===== src/rtl/bp_pkg.sv =====
// Shared types and parameter helpers for the branch predictor BTB and its direction counters.
package bp_pkg;

  localparam int unsigned CtrMaxW = 4;
  localparam int unsigned TagMaxW = 30;

  // Fields are sized for the widest legal configuration; narrower configs zero-extend.
  typedef struct packed {
    logic               valid;
    logic [TagMaxW-1:0] tag;
    logic [31:0]        target;
    logic [CtrMaxW-1:0] ctr;
    logic               is_jump;
  } bp_entry_t;

  function automatic int unsigned idx_w(int unsigned entries);
    return $clog2(entries);
  endfunction

  function automatic int unsigned tag_w(int unsigned entries);
    return 30 - $clog2(entries);
  endfunction

  function automatic logic [CtrMaxW-1:0] weak_taken(int unsigned ctr_bits);
    return CtrMaxW'(1 << (ctr_bits - 1));
  endfunction

  function automatic logic [CtrMaxW-1:0] ctr_max(int unsigned ctr_bits);
    return CtrMaxW'((1 << ctr_bits) - 1);
  endfunction

endpackage


===== src/rtl/bp_sat_ctr.sv =====
// Next-state logic of a CTR_BITS-wide saturating up/down direction counter.
module bp_sat_ctr
  import bp_pkg::*;
#(
  parameter int unsigned CTR_BITS = 2
) (
  input  logic [CTR_BITS-1:0] ctr_i,
  input  logic                up_i,
  output logic [CTR_BITS-1:0] ctr_o
);

  localparam logic [CTR_BITS-1:0] CtrTop = CTR_BITS'(ctr_max(CTR_BITS));

  always_comb begin
    ctr_o = ctr_i;
    if (up_i) begin
      if (ctr_i != CtrTop) ctr_o = ctr_i + CTR_BITS'(1);
    end else if (ctr_i != '0) begin
      ctr_o = ctr_i - CTR_BITS'(1);
    end
  end

endmodule


===== src/rtl/branch_predictor.sv =====
// Direct-mapped BTB with saturating direction counters, EX-stage training and perf counters.
module branch_predictor
  import bp_pkg::*;
#(
  parameter int unsigned ENTRIES  = 16,
  parameter int unsigned CTR_BITS = 2,
  parameter int unsigned PRED_EN  = 1
) (
  input  logic        i_clk,
  input  logic        i_reset,
  input  logic [31:0] i_pc_if,
  output logic        o_pred_taken,
  output logic [31:0] o_pred_target,
  input  logic        i_upd_vld,
  input  logic [31:0] i_upd_pc,
  input  logic        i_upd_taken,
  input  logic [31:0] i_upd_target,
  input  logic        i_upd_is_jump,
  input  logic        i_upd_pred_taken,
  input  logic [31:0] i_upd_pred_target,
  output logic        o_mispred,
  output logic [31:0] o_redirect_pc,
  input  logic        i_clr,
  output logic [31:0] o_ctrl_cnt,
  output logic [31:0] o_mispred_cnt
);

  localparam int unsigned IdxW = idx_w(ENTRIES);

  bp_entry_t table_q [ENTRIES];
  bp_entry_t table_d [ENTRIES];
  logic [31:0] ctrl_cnt_q, ctrl_cnt_d;
  logic [31:0] mispred_cnt_q, mispred_cnt_d;

  logic [IdxW-1:0]    if_idx, upd_idx;
  logic [TagMaxW-1:0] if_tag, upd_tag;
  bp_entry_t          if_ent, upd_ent;
  logic               if_hit, upd_hit;
  logic [CTR_BITS-1:0] upd_ctr_cur, upd_ctr_nxt;

  assign if_idx  = i_pc_if[IdxW+1:2];
  assign if_tag  = TagMaxW'(i_pc_if[31:IdxW+2]);
  assign upd_idx = i_upd_pc[IdxW+1:2];
  assign upd_tag = TagMaxW'(i_upd_pc[31:IdxW+2]);

  // Lookups read the registered table, so a same-cycle update is not visible yet.
  assign if_ent  = table_q[if_idx];
  assign upd_ent = table_q[upd_idx];
  assign if_hit  = if_ent.valid && (if_ent.tag == if_tag);
  assign upd_hit = upd_ent.valid && (upd_ent.tag == upd_tag);

  assign o_pred_taken  = (PRED_EN != 0) && if_hit && (if_ent.is_jump || if_ent.ctr[CTR_BITS-1]);
  assign o_pred_target = o_pred_taken ? if_ent.target : i_pc_if + 32'd4;

  assign o_mispred = i_upd_vld && ((i_upd_taken != i_upd_pred_taken) ||
                                   (i_upd_taken && (i_upd_target != i_upd_pred_target)));
  assign o_redirect_pc = i_upd_taken ? i_upd_target : i_upd_pc + 32'd4;

  assign upd_ctr_cur = upd_ent.ctr[CTR_BITS-1:0];

  bp_sat_ctr #(
    .CTR_BITS (CTR_BITS)
  ) u_upd_ctr (
    .ctr_i (upd_ctr_cur),
    .up_i  (i_upd_taken),
    .ctr_o (upd_ctr_nxt)
  );

  always_comb begin
    table_d = table_q;
    if (i_clr) begin
      for (int i = 0; i < int'(ENTRIES); i++) table_d[i].valid = 1'b0;
    end else if (i_upd_vld) begin
      if (upd_hit) begin
        table_d[upd_idx].ctr = CtrMaxW'(upd_ctr_nxt);
        if (i_upd_taken) begin
          table_d[upd_idx].target  = i_upd_target;
          table_d[upd_idx].is_jump = i_upd_is_jump;
        end
      end else if (i_upd_taken) begin
        table_d[upd_idx] = '{valid:   1'b1,
                             tag:     upd_tag,
                             target:  i_upd_target,
                             ctr:     weak_taken(CTR_BITS),
                             is_jump: i_upd_is_jump};
      end
    end
  end

  always_comb begin
    ctrl_cnt_d    = ctrl_cnt_q;
    mispred_cnt_d = mispred_cnt_q;
    if (i_upd_vld && (ctrl_cnt_q != '1)) ctrl_cnt_d = ctrl_cnt_q + 32'd1;
    if (o_mispred && (mispred_cnt_q != '1)) mispred_cnt_d = mispred_cnt_q + 32'd1;
  end

  always_ff @(posedge i_clk or negedge i_reset) begin
    if (!i_reset) begin
      for (int i = 0; i < int'(ENTRIES); i++) table_q[i] <= '0;
      ctrl_cnt_q    <= '0;
      mispred_cnt_q <= '0;
    end else begin
      table_q       <= table_d;
      ctrl_cnt_q    <= ctrl_cnt_d;
      mispred_cnt_q <= mispred_cnt_d;
    end
  end

  assign o_ctrl_cnt    = ctrl_cnt_q;
  assign o_mispred_cnt = mispred_cnt_q;

endmodule


===== config.mk =====
export PLATFORM = ihp-sg13g2
export DESIGN_NAME = branch_predictor
export DESIGN_NICKNAME = d
export VERILOG_FILES = /design/src/rtl/bp_pkg.sv /design/src/rtl/bp_sat_ctr.sv /design/src/rtl/branch_predictor.sv
export SDC_FILE = /design/constraint.sdc
export NUM_CORES = 2
export LEC_CHECK = 0
export BUFFER_PORTS_ARGS = -buffer_cell sg13g2_buf_1
export CORE_ASPECT_RATIO = 0.5
export CORE_UTILIZATION = 45
export DETAILED_ROUTE_END_ITERATION = 16
export GPL_TIMING_DRIVEN = 0
export SLEW_MARGIN = 20
export SYNTH_ARGS = -nofsm -noshare
export SYNTH_HDL_FRONTEND = slang
export SYNTH_SLANG_ARGS = --single-unit

===== constraint.sdc =====
create_clock -name i_clk -period 4.2 [get_ports i_clk]
set_clock_uncertainty 0.1 [all_clocks]
set_input_delay 0.42 -clock i_clk [delete_from_list [all_inputs] [get_ports i_clk]]
set_output_delay 0.42 -clock i_clk [all_outputs]
set_load 0.01 [all_outputs]

# Yosys cells after proc, flatten, opt, wreduce, memory -nomap -nowiden
# Cells that the tools add are included.
# word_totals
ff_bits	1152
input_bits	135
# op_classes
reduce_logical	16
eq_ne	7
n_mux	43
bitwise_logic	3
n_lt_le_gt_ge	3
add_sub_neg	6
# ops
op	n
$bwmux W1088	4
$mux W1088	4
$demux W68 S4	4
$bmux W68 S4	2
$mux W68	5
$add A32 B1 Y32 const B	2
$add A32 B3 Y32 const B	2
$mux W32	2
$ne A32 B32 Y1 const B	2
$eq A30 B26 Y1	2
$mux W37	1
$ne A32 B32 Y1	1
$mux W1	17
$ge A5 B5 Y1 const B	2
$not A4 Y5	2
$logic_and A1 B1 Y1	8
$mux W2	3
$reduce_bool A2 Y1	3
$lt A5 B1 Y1 const B	1
$mux W5	1
$reduce_and A3 Y1	1
$reduce_bool A3 Y1	1
$add A2 B1 Y2 const B	1
$logic_or A1 B1 Y1	2
other kinds (5)	5

# Depth between registers and ports, before layout
# logic_depth
depth_word	14
ltp_mapped	19

# Cells and area by module
# Synthesis repeated with hierarchy kept, for this count alone.
# hier_totals
hier_cells	3932
hier_area_um2	102002.8
# by_module_without_submodules
mod	area_per_inst_um2	seq_area_each_um2	cells_per_inst	instances
branch_predictor	101948.3	51732.2	3926	1
bp_sat_ctr	54.4	0.0	6	1

# Least setup slack after synthesis
# Ideal clock, no wire load.
# synth_path
path_type	input-to-output
start	input port i_upd_pc[3]
end	output port o_redirect_pc[27]
n_path_buf	8
cell_stages	17
arrival_ns	2.227
required_time_ns	3.680
setup_slack_ns	1.453
cell_sequence	buf_8 -> buf_16 -> buf_16 -> buf_16 -> buf_16 -> and4_1 -> buf_8 -> nand4_1 -> buf_4 -> nor2_2 -> and3_2 -> buf_2 -> nand4_1 -> nor4_2 -> nand2_2 -> xor2_1 -> o21ai_1
# synth_between
elab_chain_cells	2
# synth_lines
element	line	text
start: declaration	branch_predictor.sv:15	input logic [31:0] i_upd_pc,
$add A32 B3 Y32	branch_predictor.sv:57	assign o_redirect_pc = i_upd_taken ? i_upd_target : i_upd_pc + 32'd4;
$mux W32	branch_predictor.sv:57	
end: declaration	branch_predictor.sv:22	output logic [31:0] o_redirect_pc,
# Every way passes these cells.

# Final worst setup path
# layout_path
start	input port i_upd_pc[3]
end	register table_q[867] (netlist bit)
# layout_between
elab_chain_cells	8
word_cells_on_any_way	23
cone_classes	2 x order compare; 1 x eq/ne; 15 x mux; 1 x bitwise; 4 x reduce/logical
# layout_lines
element	line	text
$not A4 Y5 (implied by the code) *	-	
$bmux W68 S4 (tied with other cells)	branch_predictor.sv:48	assign upd_ent = table_q[upd_idx];
$mux W68 (implied by the code) / $logic_and A1 B1 Y1 (equally long branches)	branch_predictor.sv:48, branch_predictor.sv:81	
$mux W68, on equally long branches	branch_predictor.sv:48, branch_predictor.sv:81	
$eq A30 B26 Y1 / $demux W68 S4 (equally long branches)	branch_predictor.sv:50, branch_predictor.sv:81	
$logic_and A1 B1 Y1 / $bwmux W1088 (equally long branches)	branch_predictor.sv:50, branch_predictor.sv:81	
$reduce_bool A2 Y1 (no line) / $mux W1088 (equally long branches)	-	
$reduce_and A3 Y1 (no line) / $mux W1088 (equally long branches)	-	
end signal: assignment	branch_predictor.sv:103	table_q <= table_d;
end: declaration	branch_predictor.sv:30	bp_entry_t table_q [ENTRIES];
# Mark *: on every way between the ends. The rest lies on a longest branch, timed or not. The select of a mux whose other input is x is not followed.
# A chain may end at the register's enable or synchronous reset.

==> summary.txt <==
status: finished, violations left
failing checks: fanout limit
layout cell share with drive strength beyond 1: 10.32%
core area: 224200 um^2
internal power: 23.38 mW
max-fanout violation count: 1
routed wl Metal4: 28200 um
RSZ-0062 raised after global routing: no
Initial Utilization: 45.62%
post-route ant nets: 0
Yosys reg bits: 1056
root buffer cell: buf_16
layout net count: 5211
Die Area: 263900 um^2
Syn Std Cell Area: 102300 um^2
total CTS buffers: 181
worst hold stages: 2
H-tree levels: 5
Psw: 5.404 mW
Worst-path clk slew: 0.02 ns
routed vias/inst: 8.116
DR DRC count: 0
final hold violations: 0
Max Freq: 240.0 MHz
post-layout min period: 4.167 ns
Cells after Synth: 4129
final worst-path cycle share: 99.22%
Die W: 709.2 um
largest net degree at the start of global routing: 17
vias in the first global route: 41760
CTS tree: built
final wirelength: 309300 um
leak pwr: 7638 nW
sequential share of power: 55.1%
Routed Metal2 length: 140500 um
Pre-antenna DRT Iters: 5
grt total ovfl: 0
Worst-Skew Late Latency: 0.44 ns
WP data required: 4.39 ns
Post-Syn Nets: 4264
GRT Resource Usage Total: 14.65%
r2r worst-path depth: 18
first-pass GRT wire length: 416300 um
Final Max Tran Viols: 0
worst-path cell chain: buf_8 > buf_8 > buf_4 > buf_8 > buf_4 > buf_8 > buf_4 > buf_8 > buf_4 > mux4_1 > xnor2_1 > a22oi_1 > nand4_1 > nor4_1 > nand4_1 > buf_4 > buf_8 > buf_1 > o21ai_1 > buf_8 > buf_8 > buf_16 > buf_4 > mux2_1
CP Buf/Inv Count: 16
Ports: 265
post-DR wirelength/cell: 60.89 um
Crit path depth: 24
Crit path top cell by count: buf_8
Synth cell types: 36
post-layout util: 52.18%
area overhead of the layout relative to synthesis: 14.37%
maxcap violations: 0
final setup fails: 0
HPWL after DPL: 244400 um
via count: 41220
setup slack, reg-to-reg: 0.59 ns
WL Metal3: 136300 um
peak supply drop: 0.005035 V
placed insts: 4874
clock sink total: 1056
crit path capture type: flop
Die Ht: 372.1 um
Min-Delay Path Class: input pin to flop
Pwr per Cell Area: 246.2 nW/um^2
final non-filler cell total: 5079
worst path arrival time: 4.36 ns
Primary FF master, synth: dfrbpq_1
Comb pwr share: 11.1%
Clk network pwr share: 33.8%
initial antenna violation count: 3
Cell Rows: 88
Slowest-stage cell, CP: o21ai_1
Syn. warnings: 1
post-synthesis sequential area ratio: 50.58%
delay-heaviest family, CP: buffers and inverters
Max clock buf depth: 4
Worst Max-Slew Pin Slew: 1.355 ns
CP max FO: 8
Syn Area/Cell: 24.77 um^2
global placement routability congestion: 0.5675
starting DRC count in detailed routing: 3742
critical path type: input pin to flop
CP peak stage delay: 0.42 ns
Tapcells: 0
Max-slew headroom: 45.95%
Sw Ratio: 18.76%
Startpoint Class: input pin
input/output buffers: 182
-- placed cells by master (no fill, tap or decap), types with 3 or more instances in the layout --
master / netlist / final
buf_16: 29 / 214
nand4_1: 38 / 38
nor2_1: 119 / 118
nor4_1: 25 / 23
a22oi_1: 42 / 42
or2_1: 29 / 29
buf_4: 34 / 72
nand2b_1: 50 / 50
xor2_1: 64 / 64
nor4_2: 7 / 9
a221oi_1: 27 / 27
dfrbpq_1: 1056 / 1056
and4_1: 13 / 12
or4_1: 5 / 5
inv_1: 75 / 75
a21oi_1: 34 / 34
nand2_1: 106 / 105
xnor2_1: 129 / 129
and2_1: 41 / 41
a21o_1: 8 / 8
nand3_1: 63 / 63
nor3_1: 33 / 33
nand2_2: 4 / 5
buf_2: 76 / 141
buf_8: 59 / 74
or3_1: 3 / 3
and3_1: 5 / 5
dlygate4sd3_1: 0 / 9
nor2b_1: 52 / 51
buf_1: 279 / 916
mux4_1: 345 / 345
o21ai_1: 160 / 160
mux2_1: 1112 / 1111
-- final cells by class --
| class | count | area (um^2) |
|---|---|---|
| inverter | 77 | 422.8 |
| multi-input combinational | 2519 | 44240 |
| clock buffer | 185 | 8392 |
| sequential | 1056 | 51730 |
| timing repair buffer | 764 | 6252 |
| antenna | 1 | 5.443 |
| buffer | 477 | 5928 |
| fill | 11410 | 107200 |
-- final timing paths --
kind                                startpoint              to
worst min-delay path               i_upd_pc[9]    table_q[108]
worst max-delay path               i_upd_pc[3]    table_q[867]
worst max register to register    table_q[324]    table_q[526]
worst min register to register  o_ctrl_cnt[27]  o_ctrl_cnt[27]
max in group asynchronous              i_reset     table_q[62]
min in group asynchronous              i_reset    table_q[519]
-- cells by family (layout without fill, tap and decap cells) --
| kind of cell | after synthesis | in the layout | synth area share, % |
|---|---|---|---|
| buffers and inverters | 554 | 1503 | 6.197 |
| xor gates and xnor gates | 193 | 193 | 2.739 |
| muxes | 1457 | 1457 | 32.58 |
| DFF | 1056 | 1056 | 50.58 |
| AOI/OAI and AO/OA | 271 | 271 | 2.649 |
| other | 0 | 1 | 0 |
| and+or+nand+nor | 598 | 598 | 5.251 |
-- power groups by stage --
| stage | Sequential (mW) | Clock, mW | Combinational, mW |
|---|---|---|---|
| finish | 15.9 | 9.73 | 3.18 |
| floorplan | 15.8 | 0 | 2.01 |
| CTS | 15.9 | 9.66 | 3.12 |
| global placement | 17.2 | 0 | 2.87 |
| detailed placement | 15.9 | 0 | 3.09 |
| global route | 16.0 | 10.0 | 3.33 |
-- worst reg2reg max path: cells and delay by family, from the launching register on --
kind                   cells  stage delay [ns]
flip-flops                 1             0.19
buffers and inverters      9             1.36
AND/OR/NAND/NOR            4             0.63
XOR/XNOR                   1             0.30
multiplexers               2             0.42
AO/OA/AOI/OAI              2             0.49
-- Yosys cell counts (52+ instances only) --
cell type     n  area share [%]
nand3_1      63            0.56
mux4_1      345              13
inv_1        75            0.40
buf_1       279             2.0
nand2_1     106            0.75
buf_2        76            0.67
nor2b_1      52            0.46
buf_8        59             1.4
xor2_1       64            0.91
mux2_1     1112              20
dfrbpq_1   1056              51
xnor2_1     129             1.8
nor2_1      119            0.84
o21ai_1     160             1.4
-- state kept, by name, indices dropped and copies added (netlist names) --
name / cells
o_ctrl_cnt: 32
table_q: 992
o_mispred_cnt: 32
-- timing repair --
item / in CTS / in global routing
setup buffers: 8 / 1
pin swaps: 12 / 9
hold buffers: 0 / 9
resized for setup: 144 / 45
setup endpoints to repair: 525 / 258
hold endpoints to repair: 0 / 9
-- per-stage QoR --
stage	TNS, ns	power [mW]	setup WS (ns)	area (um^2)	hold WS, ns
finish	0	28.80	0.03260	117000	0.1319
floorplan	0	17.79	1.453	102300	0.1857
global route	0	29.33	0.007514	117000	0.01606
detailed placement	-1065.94	19.04	-2.823	107700	0.1828
CTS	0	28.63	0.002959	116600	0.01371
global placement	-	20.05	-22.02	103600	0.1755
-- routing by layer --
| metal | vias to the layer above | share of wire [%] | GRT usage, % |
|---|---|---|---|
| Metal5 | - | 1.4 | 0.5296 |
| Metal4 | 153 | 9.1 | 2.916 |
| Metal3 | 2167 | 44 | 23.49 |
| Metal2 | 20740 | 45 | 32.71 |
| Metal1 | 18160 | - | - |
No activity file was read; power rests on OpenSTA's default activity.
